**config.mk**
```make
export PLATFORM = ihp-sg13g2
export DESIGN_NAME = hack_alu_flat
export DESIGN_NICKNAME = d
export VERILOG_FILES = /design/src/rtl/hack_alu_if.sv /design/src/rtl/hack_alu.sv /design/src/flat_wrapper.sv
export SDC_FILE = /design/constraint.sdc
export NUM_CORES = 1
export LEC_CHECK = 0
export BUFFER_PORTS_ARGS = -buffer_cell sg13g2_buf_1
export CAP_MARGIN = 20
export CORE_AREA = 35 35 123 104
export CTS_CLUSTER_SIZE = 7
export DETAILED_ROUTE_END_ITERATION = 12
export DIE_AREA = 0 0 158 139
export PLACE_DENSITY = 0.66
export SYNTH_ARGS = -nofsm -noshare
export SYNTH_HDL_FRONTEND = slang
export SYNTH_SLANG_ARGS = --single-unit
```
**constraint.sdc**
```tcl
create_clock -name clk -period 1.9 [get_ports clk]
set_clock_uncertainty 0.15 [all_clocks]
set_input_delay 0 -clock clk [delete_from_list [all_inputs] [get_ports clk]]
set_output_delay 0 -clock clk [all_outputs]
set_load 0.005 [all_outputs]
```
**src/rtl/hack_alu_if.sv**
```systemverilog
// Operand/control and result bundle between the datapath and the Hack ALU.
interface hack_alu_if #(
  parameter int WIDTH = 8
);
  logic             in_valid;
  logic [WIDTH-1:0] x;
  logic [WIDTH-1:0] y;
  logic             zx;
  logic             nx;
  logic             zy;
  logic             ny;
  logic             f;
  logic             no;
  logic             out_valid;
  logic [WIDTH-1:0] out;
  logic             zr;
  logic             ng;

  modport master (
    output in_valid, x, y, zx, nx, zy, ny, f, no,
    input  out_valid, out, zr, ng
  );

  modport slave (
    input  in_valid, x, y, zx, nx, zy, ny, f, no,
    output out_valid, out, zr, ng
  );
endinterface

```
**src/rtl/hack_alu.sv**
```systemverilog
// Registered Hack-style ALU: one result per accepted operand set, one cycle of latency.
module hack_alu #(
  parameter int WIDTH = 8
) (
  input logic       clk,
  input logic       rst,
  hack_alu_if.slave bus
);

  // ctrl_v packs {zx, nx, zy, ny, f, no}; carry-out of the add is intentionally dropped.
  function automatic logic [WIDTH-1:0] alu_core(
    input logic [WIDTH-1:0] x_v,
    input logic [WIDTH-1:0] y_v,
    input logic [5:0]       ctrl_v
  );
    logic [WIDTH-1:0] xa;
    logic [WIDTH-1:0] xb;
    logic [WIDTH-1:0] ya;
    logic [WIDTH-1:0] yb;
    logic [WIDTH-1:0] r;
    xa = ctrl_v[5] ? {WIDTH{1'b0}} : x_v;
    xb = ctrl_v[4] ? ~xa : xa;
    ya = ctrl_v[3] ? {WIDTH{1'b0}} : y_v;
    yb = ctrl_v[2] ? ~ya : ya;
    r  = ctrl_v[1] ? (xb + yb) : (xb & yb);
    return ctrl_v[0] ? ~r : r;
  endfunction

  logic [WIDTH-1:0] res_s;
  logic             zr_s;
  logic             ng_s;
  logic [WIDTH-1:0] out_r;
  logic             zr_r;
  logic             ng_r;
  logic             out_valid_r;

  // Combinational datapath and flag derivation.
  always_comb begin
    res_s = alu_core(bus.x, bus.y, {bus.zx, bus.nx, bus.zy, bus.ny, bus.f, bus.no});
    zr_s  = (res_s == {WIDTH{1'b0}});
    ng_s  = res_s[WIDTH-1];
  end

  // Result register: reset wins, valid loads, otherwise hold data and drop valid.
  always_ff @(posedge clk) begin
    if (rst) begin
      out_r       <= {WIDTH{1'b0}};
      zr_r        <= 1'b1;
      ng_r        <= 1'b0;
      out_valid_r <= 1'b0;
    end else if (bus.in_valid) begin
      out_r       <= res_s;
      zr_r        <= zr_s;
      ng_r        <= ng_s;
      out_valid_r <= 1'b1;
    end else begin
      out_valid_r <= 1'b0;
    end
  end

  assign bus.out       = out_r;
  assign bus.zr        = zr_r;
  assign bus.ng        = ng_r;
  assign bus.out_valid = out_valid_r;

endmodule

```
**src/flat_wrapper.sv**
```systemverilog
// flat-port wrapper written by rule: the top's interface ports become plain ports
module hack_alu_flat 
#(
  parameter int WIDTH = 8
)
  (clk, rst, bus_in_valid, bus_x, bus_y, bus_zx, bus_nx, bus_zy, bus_ny, bus_f, bus_no, bus_out_valid, bus_out, bus_zr, bus_ng);
  hack_alu_if #(.WIDTH(WIDTH)) bus_i ();
  input logic clk;
  input logic rst;
  input wire logic [$bits(bus_i.in_valid)-1:0] bus_in_valid;
  input wire logic [$bits(bus_i.x)-1:0] bus_x;
  input wire logic [$bits(bus_i.y)-1:0] bus_y;
  input wire logic [$bits(bus_i.zx)-1:0] bus_zx;
  input wire logic [$bits(bus_i.nx)-1:0] bus_nx;
  input wire logic [$bits(bus_i.zy)-1:0] bus_zy;
  input wire logic [$bits(bus_i.ny)-1:0] bus_ny;
  input wire logic [$bits(bus_i.f)-1:0] bus_f;
  input wire logic [$bits(bus_i.no)-1:0] bus_no;
  output wire logic [$bits(bus_i.out_valid)-1:0] bus_out_valid;
  output wire logic [$bits(bus_i.out)-1:0] bus_out;
  output wire logic [$bits(bus_i.zr)-1:0] bus_zr;
  output wire logic [$bits(bus_i.ng)-1:0] bus_ng;
  assign bus_i.in_valid = bus_in_valid;
  assign bus_i.x = bus_x;
  assign bus_i.y = bus_y;
  assign bus_i.zx = bus_zx;
  assign bus_i.nx = bus_nx;
  assign bus_i.zy = bus_zy;
  assign bus_i.ny = bus_ny;
  assign bus_i.f = bus_f;
  assign bus_i.no = bus_no;
  assign bus_out_valid = bus_i.out_valid;
  assign bus_out = bus_i.out;
  assign bus_zr = bus_i.zr;
  assign bus_ng = bus_i.ng;
  hack_alu #(.WIDTH(WIDTH)) u_core (.clk(clk), .rst(rst), .bus(bus_i));
endmodule
```
**ihp-sg13g2_excerpts/config.mk**
```make
# From ihp-sg13g2/config.mk (excerpt)
# The design's config.mk overrides what is set with ?=.
export DONT_USE_CELLS += \
sg13g2_lgcp_1 \
sg13g2_sighold \
sg13g2_slgcp_1 \
sg13g2_dfrbp_2
export MIN_ROUTING_LAYER    ?= Metal2
export MAX_ROUTING_LAYER    ?= Metal5
```
**ihp-sg13g2_excerpts/tech.lef**
```lef
# From ihp-sg13g2/lef/sg13g2_tech.lef (excerpt)
LAYER Metal2
  TYPE ROUTING ;
  DIRECTION VERTICAL ;
  PITCH 0.48 ;
  WIDTH 0.20 ;
END Metal2
LAYER Metal3
  TYPE ROUTING ;
  DIRECTION HORIZONTAL ;
  PITCH 0.42 ;
  WIDTH 0.20 ;
END Metal3
LAYER Metal4
  TYPE ROUTING ;
  DIRECTION VERTICAL ;
  PITCH 0.48 ;
  WIDTH 0.20 ;
END Metal4
LAYER Metal5
  TYPE ROUTING ;
  DIRECTION HORIZONTAL ;
  PITCH 0.42 ;
  WIDTH 0.20 ;
END Metal5
# From ihp-sg13g2/lef/sg13g2_stdcell.lef (excerpt)
SITE CoreSite
  CLASS CORE ;
  SIZE 0.48 BY 3.78 ;
END CoreSite
```
**ihp-sg13g2_excerpts/setRC.tcl**
```tcl
# From ihp-sg13g2/setRC.tcl (excerpt)
# Resistance in kohm and capacitance in pF, per um of wire. Final timing uses extracted values instead.
set_layer_rc -layer Metal2 -resistance 2.53519E-03 -capacitance 1.69121E-04
set_layer_rc -layer Metal3 -resistance 1.54329E-03 -capacitance 1.82832E-04
set_layer_rc -layer Metal4 -resistance 6.31424E-04 -capacitance 1.66454E-04
set_layer_rc -layer Metal5 -resistance 6.84051E-04 -capacitance 8.57431E-05
set_wire_rc -signal -resistance 2.07259E-03 -capacitance 1.73072E-04
set_wire_rc -clock -resistance 2.48603E-03 -capacitance 1.44812E-04
```
**ihp-sg13g2_excerpts/cells.lib**
```liberty
/* Parts of the Liberty data used for synthesis and timing (excerpt, values as in the source).
   Cells: for some kinds of gate, the type with the most total area after synthesis (run 1). It also
   covers part of the worst setup path after layout (run 1). Delay tables are given for some arcs of
   that path, cut to the rows and columns near its slews and loads. Other cells, attributes and
   tables are omitted. */
/* ihp-sg13g2/lib/sg13g2_stdcell_typ_1p20V_25C.lib */
library (sg13g2_stdcell_typ_1p20V_25C) {
  delay_model : table_lookup;
  capacitive_load_unit (1,pf);
  leakage_power_unit : "1pW";
  time_unit : "1ns";
  voltage_unit : "1V";
  nom_temperature : 25;
  nom_voltage : 1.2;
  operating_conditions (sg13g2_stdcell_typ_1p20V_25C) {
    process : 1;
    temperature : 25;
    voltage : 1.2;
  }
  lu_table_template (TIMING_DELAY_7x7ds1) {
    variable_1 : input_net_transition;
    variable_2 : total_output_net_capacitance;
  }
  cell (sg13g2_a21oi_2) {
    area : 14.5152;
    pin (Y) {
      direction : "output";
      function : "!((A1*A2)+B1)";
      timing () {
        related_pin : "A2";
        timing_sense : negative_unate;
        timing_type : combinational;
        cell_rise (TIMING_DELAY_7x7ds1) {
          index_1 ("0.0186, 0.0966, 0.174");
          index_2 ("0.001, 0.0468, 0.078");
          values ( \
            "0.0509954, 0.185723, 0.276053", \
            "0.0785486, 0.218856, 0.309313", \
            "0.0945351, 0.246691, 0.338073" \
          );
        }
      }
    }
    pin (A1) {
      direction : "input";
      capacitance : 0.00581304;
    }
    pin (A2) {
      direction : "input";
      capacitance : 0.00608028;
    }
    pin (B1) {
      direction : "input";
      capacitance : 0.00564011;
    }
  }
  cell (sg13g2_and4_2) {
    area : 16.3296;
    pin (X) {
      direction : "output";
      function : "(A*B*C*D)";
      timing () {
        related_pin : "D";
        timing_sense : positive_unate;
        timing_type : combinational;
        cell_fall (TIMING_DELAY_7x7ds1) {
          index_1 ("0.0186, 0.0966");
          index_2 ("0.001, 0.0468");
          values ( \
            "0.0879624, 0.156384", \
            "0.129998, 0.198874" \
          );
        }
      }
    }
    pin (A) {
      direction : "input";
      capacitance : 0.00237367;
    }
    pin (B) {
      direction : "input";
      capacitance : 0.00249258;
    }
    pin (C) {
      direction : "input";
      capacitance : 0.00249039;
    }
    pin (D) {
      direction : "input";
      capacitance : 0.0024971;
    }
  }
  cell (sg13g2_buf_1) {
    area : 7.2576;
    pin (X) {
      direction : "output";
      function : "A";
      timing () {
        related_pin : "A";
        timing_sense : positive_unate;
        timing_type : combinational;
        cell_fall (TIMING_DELAY_7x7ds1) {
          index_1 ("0.0186, 0.0966");
          index_2 ("0.0234, 0.039, 0.0648");
          values ( \
            "0.107891, 0.142774, 0.200168", \
            "0.142136, 0.177085, 0.234525" \
          );
        }
      }
    }
    pin (A) {
      direction : "input";
      capacitance : 0.00226339;
    }
  }
  cell (sg13g2_dfrbpq_1) {
    area : 48.9888;
    cell_leakage_power : 510.516;
    pin (Q) {
      direction : "output";
      function : "IQ";
    }
    pin (CLK) {
      direction : "input";
      capacitance : 0.00276968;
    }
    pin (D) {
      direction : "input";
      capacitance : 0.00141962;
    }
    pin (RESET_B) {
      direction : "input";
      capacitance : 0.00508666;
    }
    ff (IQ,IQN) {
      clear : "RESET_B'";
      clocked_on : "CLK";
      next_state : "D";
    }
  }
  cell (sg13g2_nand4_1) {
    area : 10.8864;
    pin (Y) {
      direction : "output";
      function : "!(A*B*C*D)";
      timing () {
        related_pin : "C";
        timing_sense : negative_unate;
        timing_type : combinational;
        cell_fall (TIMING_DELAY_7x7ds1) {
          index_1 ("0.174, 0.3294");
          index_2 ("0.001, 0.0234");
          values ( \
            "0.122763, 0.31317", \
            "0.149237, 0.359991" \
          );
        }
      }
    }
    pin (A) {
      direction : "input";
      capacitance : 0.00287103;
    }
    pin (B) {
      direction : "input";
      capacitance : 0.00301034;
    }
    pin (C) {
      direction : "input";
      capacitance : 0.00302907;
    }
    pin (D) {
      direction : "input";
      capacitance : 0.00299934;
    }
  }
  cell (sg13g2_nor2_1) {
    area : 7.2576;
    cell_leakage_power : 82.9235;
    pin (Y) {
      direction : "output";
      function : "!(A+B)";
    }
    pin (A) {
      direction : "input";
      capacitance : 0.00304068;
    }
    pin (B) {
      direction : "input";
      capacitance : 0.00291906;
    }
  }
  cell (sg13g2_o21ai_1) {
    area : 9.072;
    pin (Y) {
      direction : "output";
      function : "!((A1+A2)*B1)";
      timing () {
        related_pin : "A1";
        timing_sense : negative_unate;
        timing_type : combinational;
        cell_rise (TIMING_DELAY_7x7ds1) {
          index_1 ("0.0186, 0.0966");
          index_2 ("0.001, 0.0234");
          values ( \
            "0.0668415, 0.223627", \
            "0.0953483, 0.256032" \
          );
        }
      }
    }
    pin (A1) {
      direction : "input";
      capacitance : 0.00337155;
    }
    pin (A2) {
      direction : "input";
      capacitance : 0.0033406;
    }
    pin (B1) {
      direction : "input";
      capacitance : 0.00320963;
    }
  }
  cell (sg13g2_or4_1) {
    area : 14.5152;
    pin (X) {
      direction : "output";
      function : "(A+B+C+D)";
      timing () {
        related_pin : "B";
        timing_sense : positive_unate;
        timing_type : combinational;
        cell_fall (TIMING_DELAY_7x7ds1) {
          index_1 ("0.0186, 0.0966, 0.174");
          index_2 ("0.001, 0.0234");
          values ( \
            "0.181325, 0.268258", \
            "0.207851, 0.294941", \
            "0.227657, 0.315357" \
          );
        }
      }
    }
    pin (A) {
      direction : "input";
      capacitance : 0.00258785;
    }
    pin (B) {
      direction : "input";
      capacitance : 0.00249715;
    }
    pin (C) {
      direction : "input";
      capacitance : 0.00246439;
    }
    pin (D) {
      direction : "input";
      capacitance : 0.00238229;
    }
  }
  cell (sg13g2_xnor2_1) {
    area : 14.5152;
    cell_leakage_power : 194.767;
    pin (Y) {
      direction : "output";
      function : "!(A^B)";
      timing () {
        related_pin : "B";
        timing_sense : non_unate;
        timing_type : combinational;
        cell_rise (TIMING_DELAY_7x7ds1) {
          index_1 ("0.0186, 0.0966");
          index_2 ("0.001, 0.0234, 0.039, 0.0648");
          values ( \
            "0.04714, 0.18021, 0.270233, 0.418857", \
            "0.0754391, 0.216223, 0.306536, 0.455278" \
          );
        }
      }
    }
    pin (A) {
      direction : "input";
      capacitance : 0.00562179;
    }
    pin (B) {
      direction : "input";
      capacitance : 0.00508831;
    }
  }
}
```
# Cells and area after synthesis (run 1), for the excerpt's cell types
# synth_cells_by_type
cell_type,count,area_um2
dfrbpq_1,10,489.9
xnor2_1,25,362.9
nor2_1,21,152.4
o21ai_1,12,108.9
nand4_1,3,32.7
a21oi_2,2,29.0
or4_1,2,29.0
buf_1,3,21.8
and4_2,1,16.3
other types (29),117,1280.9
all cells,196,2523.8

# Slew, load and delay along the final worst setup path (run 1)
# Loads are pin plus wire capacitance. Wire resistance can move a delay away from a plain table lookup.
# layout_path_start
kind,in2reg
input_arrival_ns,0.0000
# layout_arcs
cell_type,arc,edge_in_out,wire_delay_in_ns,input_transition_ns,fanout,load_pF,cell_delay_ns,t_out_ns
buf_1,A to X,fall to fall,0.0000,0.0001,8,0.0362,0.1278,0.1278
nor2b_2,A to Y,fall to rise,0.0010,0.1170,1,0.0076,0.0768,0.2056
xnor2_1,B to Y,rise to rise,0.0001,0.0644,6,0.0305,0.2420,0.4478
a21oi_2,A1 to Y,rise to fall,0.0001,0.2738,4,0.0155,0.1444,0.5922
a221oi_1,B2 to Y,fall to rise,0.0002,0.1009,4,0.0153,0.2661,0.8585
nand4_1,C to Y,rise to fall,0.0001,0.2499,1,0.0035,0.1579,1.0165
and4_2,D to X,fall to fall,0.0000,0.0956,3,0.0129,0.1474,1.1639
or4_1,B to X,fall to fall,0.0000,0.0378,1,0.0076,0.2134,1.3774
a21oi_2,A2 to Y,fall to rise,0.0001,0.0554,1,0.0072,0.0826,1.4601
o21ai_1,B1 to Y,rise to fall,0.0001,0.0588,1,0.0056,0.0626,1.5228
o21ai_1,A1 to Y,fall to rise,0.0001,0.0595,1,0.0030,0.0962,1.6190
# layout_path_end
arrival_ns,1.6191
required_ns,1.7876
slack_ns,0.1685

==> out/summary.txt, run 1 <==
Peak VDD IR - 1.32 mV
PostCTS Resize Cnt - 0
Inserted Diodes - 0
register area share after synthesis - 0.194
routability cong. - 0.481
Initial Utilization - 0.447
area occupied by registers - 490 um2
First DRT Iteration DRCs - 65
Rel. slew slack - 0.885
CTS tree - built
Pre-Repair DR Iteration Count - 4
WL final - 5.55 mm
P_leak - 177 nW
Required @ worst endpoint - 1.79 ns
multi-input gate area in the final layout - 1810 um2
n_taps - 0
Core Region - 5640 um2
ratio of cells with drive above 1 in the final layout - 0.0575
Unique masters post-synth - 38
residual DRC count - 0
initial antenna violation count - 0
Hold Crit Depth - 6
die area - 22000 um2
Worst-Skew Late Latency - 0.16 ns
hold slack - 0.104 ns
number of buffers created by CTS - 3
NumNets Final - 288
FF-to-FF path depth - 3
DP HPWL - 4.88 mm
Main synth FF type - dfrbpq_1
Crit Reg-Reg Endpoint - u_core.bus.ng
vias in the first global route - 1476
post-place setup slack - 0.0182 ns
port bufs - 35
Syn-to-layout area delta - 16.0%
Vias/cell - 5.42
Post-DRT Antenna Nets - 0
via count - 1414
crit path max fanout - 8
Die Y - 139 um
top cells by count, synth - xnor2_1 (25), nor2_1 (21), a21oi_1 (16)
Sum Neg Setup Slack - 0 ns
FP Rows - 17
reg2reg start - u_core.bus.ng
Max Cap Viol - 0
GRT overflow - 0
Hold Path Sink - u_core.bus.out[5]
clk sinks - 10
flop2flop setup slack - 1.22 ns
largest net degree at the start of global routing - 9
most numerous cell in the Yosys netlist - xnor2_1
critical path class - input port to flip-flop
max-fanout violation count - 0
Tightest Pin Transition - 0.288 ns
# IOs - 36
Clock Path Buffers - 2
top post-synthesis cells by area - dfrbpq_1 (19%), xnor2_1 (14%), nor2_1 (6.0%)
Gate Count Post-Synth - 196
hold crit path type - input port to flip-flop
Setup Viol. Count Final - 0
RSZ-0062 raised after global routing - no
clock slew at reported path FFs - 0.04 ns
root buf cell - buf_4
Worst setup SP type - input port
min-delay src - bus_no
Mapped Avg Cell Area - 12.9 um2
critical path arrival - 1.62 ns
Yosys reg bits - 10
YS warnings - 1
Fmax - 578 MHz
first-pass GRT wire length - 9.23 mm
area share of the largest cell type after synthesis - 0.194
chip width - 158 um
number of H-tree levels - 1
outcome - finished, final reports clean
power per standard cell area - 247 nW/um2
Final Total Pwr - 0.724 mW
per-cell routed wire length - 21.3 um
crit end category - flip-flop
Synth area leader - dfrbpq_1
crit path time final - 1.73 ns
Fillers - 357
Hold Violations, Final - 0
setup ws final - 0.168 ns
Cell Area, Synth - 2520 um2
final slew viol count - 0
fin crit share - 0.911
GRT Overall Usage - 0.0362
==> per-stage QoR <==
stage,std cells,cell area [um2],utilization
after global placement,256,2850,0.505
after detailed placement,256,2850,0.505
after floorplan,205,2590,-
final,261,2930,0.518
after global routing,261,2930,0.518
after CTS,261,2930,0.518
==> report_power, final <==
group / internal [mW] / switching, mW
combinational: 0.137 / 0.169
clock: 0.0579 / 0.0444
sequential: 0.310 / 0.00598
total: 0.504 / 0.219
==> layer usage <==
layer,vias to the layer above,GRT usage,wire [um]
Metal5,-,0,0
Metal4,0,0,64
Metal3,19,0.0516,2100
Metal2,585,0.0974,3390
Metal1,810,-,-
==> critical path: stages <==
cell and delay, ns:
buf_1 0.13, nor2b_2 0.08, xnor2_1 0.24, a21oi_2 0.14
a221oi_1 0.27, nand4_1 0.16, and4_2 0.15, or4_1 0.21
a21oi_2 0.08, o21ai_1 0.06, o21ai_1 0.10
==> how the worst max path moves through the flow <==
stage	startpoint	endpoint	slack (ns)	cells after the start
2_1_floorplan	bus_x[2]	u_core.bus.zr	0.26	10
3_5_place_dp	bus_zy	u_core.bus.zr	0.02	11
3_3_place_gp	bus_zx	u_core.bus.zr	0.05	11
6_report	bus_zy	u_core.bus.zr	0.17	11
5_1_grt	bus_zx	u_core.bus.zr	0.004	11
4_1_cts	bus_zy	u_core.bus.zr	0.19	11
==> flip-flops by register name, indices dropped and copies added, names as in the netlist <==
register	flops
u_core.bus.ng	1
u_core.bus.zr	1
u_core.bus.out_valid	1
u_core.bus.out	7
==> cell usage in the layout (no fill, tap or decap), types with 4 or more instances in the layout <==
master	synthesis	final
nand2_1	14	14
xnor2_1	25	25
a21oi_1	16	16
or2_1	4	4
a221oi_1	8	8
nor2b_1	14	14
nor3_1	6	6
nor2_1	21	21
o21ai_1	12	12
inv_1	7	7
dfrbpq_1	10	10
xor2_1	4	4
nand3_1	9	9
buf_1	3	58
nand2b_1	4	4
tiehi	1	10
==> repair_timing <==
action,in CTS,in global routing
setup buffers,0,0
hold buffers,2,0
endpoints found under the hold margin,5,0
==> cell families (layout without fill, tap and decap cells) <==
logic type	after synthesis	count (layout)	synth area share
xor+xnor	29	29	0.167
simple gates	95	95	0.352
other cells	1	10	0.00288
compound gates	42	42	0.178
mux	3	3	0.0216
flops	10	10	0.194
buf+inv	16	72	0.0848
==> cell type report <==
| cell class | count | area share |
|---|---|---|
| sequential | 10 | 0.167 |
| clock buffer | 3 | 0.0149 |
| tie | 10 | 0.0248 |
| multi-input combinational | 169 | 0.619 |
| timing repair buffer | 61 | 0.158 |
| inverter | 8 | 0.0155 |
No activity file was read; power rests on OpenSTA's default activity.
==> inputs of run 2 (changes only) <==
--- a/config.mk
+++ b/config.mk
@@ -11,6 +11,7 @@
 export CTS_CLUSTER_SIZE = 7
 export DETAILED_ROUTE_END_ITERATION = 12
 export DIE_AREA = 0 0 158 139
+export MAX_ROUTING_LAYER = Metal4
 export PLACE_DENSITY = 0.66
 export SYNTH_ARGS = -nofsm -noshare
 export SYNTH_HDL_FRONTEND = slang
==> run 2 against run 1 <==
Worst hold slack gained 0.0022 ns. Total power is essentially flat. Critical path depth unchanged. Combinational power barely moved. Register-to-register slack hardly changed. First-iteration DRC count is 1.5% lower. Clock power about the same. Largest cell class unchanged. Largest power group unchanged.
==> out/summary.txt, run 2 (same netlist as run 1, synthesis figures left out) <==
outcome - finished, final reports clean
Rel. slew slack - 0.884
First DRT Iteration DRCs - 64
port bufs - 35
Metal3 Use GR - 0.0517
CP max stage delay - 0.27 ns
CP Cell Sequence - buf_1 > nor2b_2 > xnor2_1 > a21oi_2 > a221oi_1 > nand4_1 > and4_2 > or4_1 > a21oi_2 > o21ai_1 > o21ai_1
Initial Utilization - 0.447
Fmax - 577 MHz
Hold Violations, Final - 0
Post-CTS Setup Inserts - 0
Inserted Diodes - 0
Vias/cell - 5.44
initial antenna violation count - 0
hold slack - 0.106 ns
die area - 22000 um2
most frequent cells in the layout - buf_1 (58), xnor2_1 (25), nor2_1 (21), a21oi_1 (16)
max-fanout violation count - 0
GR Util Metal4 - 0
number of H-tree levels - 1
n_taps - 0
clock slew at reported path FFs - 0.04 ns
ratio of cells with drive above 1 in the final layout - 0.0575
crit path time final - 1.73 ns
hold crit path type - input port to flip-flop
Die Y - 139 um
flop2flop setup slack - 1.22 ns
Max Cap Viol - 0
number of buffers created by CTS - 3
via count - 1420
Pre-Repair DR Iteration Count - 4
root buf cell - buf_4
clk sinks - 10
RSZ-0062 raised after global routing - no
crit path max fanout - 8
# IOs - 36
most common cell after layout, fill and taps aside - buf_1
largest net degree at the start of global routing - 9
GRT overflow - 0
DP HPWL - 4.88 mm
slowest CP cell - a221oi_1
busiest grt layer - Metal2
Worst-Skew Late Latency - 0.16 ns
Worst setup SP type - input port
Tightest Pin Transition - 0.292 ns
WL final - 5.55 mm
min-delay src - bus_no
GR Layer Usage Metal2 - 0.0970
max FFs per register - 7
critical path arrival - 1.62 ns
NumNets Final - 288
chip width - 158 um
crit end category - flip-flop
vias in the first global route - 1490
Core Region - 5640 um2
power per standard cell area - 247 nW/um2
GRT Overall Usage - 0.0497
Clock Path Buffers - 2
first-pass GRT wire length - 9.22 mm
per-cell routed wire length - 21.3 um
PostCTS Resize Cnt - 0
Peak VDD IR - 1.32 mV
final slew viol count - 0
P_leak - 177 nW
Syn-to-layout area delta - 16.0%
Critical Path Source - bus_zy
Setup Viol. Count Final - 0
critical path class - input port to flip-flop
reg2reg start - u_core.bus.ng
Post-DRT Antenna Nets - 0
routability cong. - 0.591
fin crit share - 0.913
CTS tree - built
FP Rows - 17
Sum Neg Setup Slack - 0 ns
Required @ worst endpoint - 1.79 ns
residual DRC count - 0
-- run 2: cell counts in the layout (fill, tap and decap cells not counted) --
Identical to the previous run, type by type.
-- run 2: final timing paths --
path	to	depth (start not counted)
setup reg to reg	u_core.bus.ng	3
hold / removal	u_core.bus.out[5]	6
hold reg to reg	u_core.bus.out[5]	2
setup / recovery	u_core.bus.zr	11
-- run 2: power breakdown --
group / total (mW) / switching (mW) / internal [mW]
logic: 0.306 / 0.169 / 0.137
registers: 0.316 / 0.00598 / 0.310
clock network: 0.102 / 0.0444 / 0.0579
total: 0.724 / 0.220 / 0.504
-- run 2: what timing repair did --
item	in CTS	in global routing
endpoints found under the setup margin	0	0
hold buffers	2	0
endpoints found under the hold margin	5	0
-- run 2: stage by stage --
step                setup slack (ns)  total power, mW  instances  area, um2   util
floorplan                      0.258            0.549        205       2590      -
global placement              0.0538            0.619        256       2850  0.505
detailed placement            0.0182            0.623        256       2850  0.505
CTS                            0.188            0.731        261       2930  0.518
global route                 0.00386            0.778        261       2930  0.518
finish                         0.165            0.724        261       2930  0.518
-- run 2: final cells by class --
cell class	count	area [um2]
fillers	357	2720
tie cells	10	72.6
clock buffers	3	43.5
inverters	8	45.4
multi-input cells	169	1810
flip-flops and latches	10	490
repair buffers	61	463
-- run 2: critical path: cells and delay by family --
kind | cells | cell delay (ns)
compound gates | 5 | 0.65
xor+xnor | 1 | 0.24
buf+inv | 1 | 0.13
simple gates | 4 | 0.60
-- run 2: metal layers --
layer	vias up	wire [um]
Metal5	-	0
Metal3	16	2110
Metal1	809	-
Metal2	595	3390
Metal4	0	50
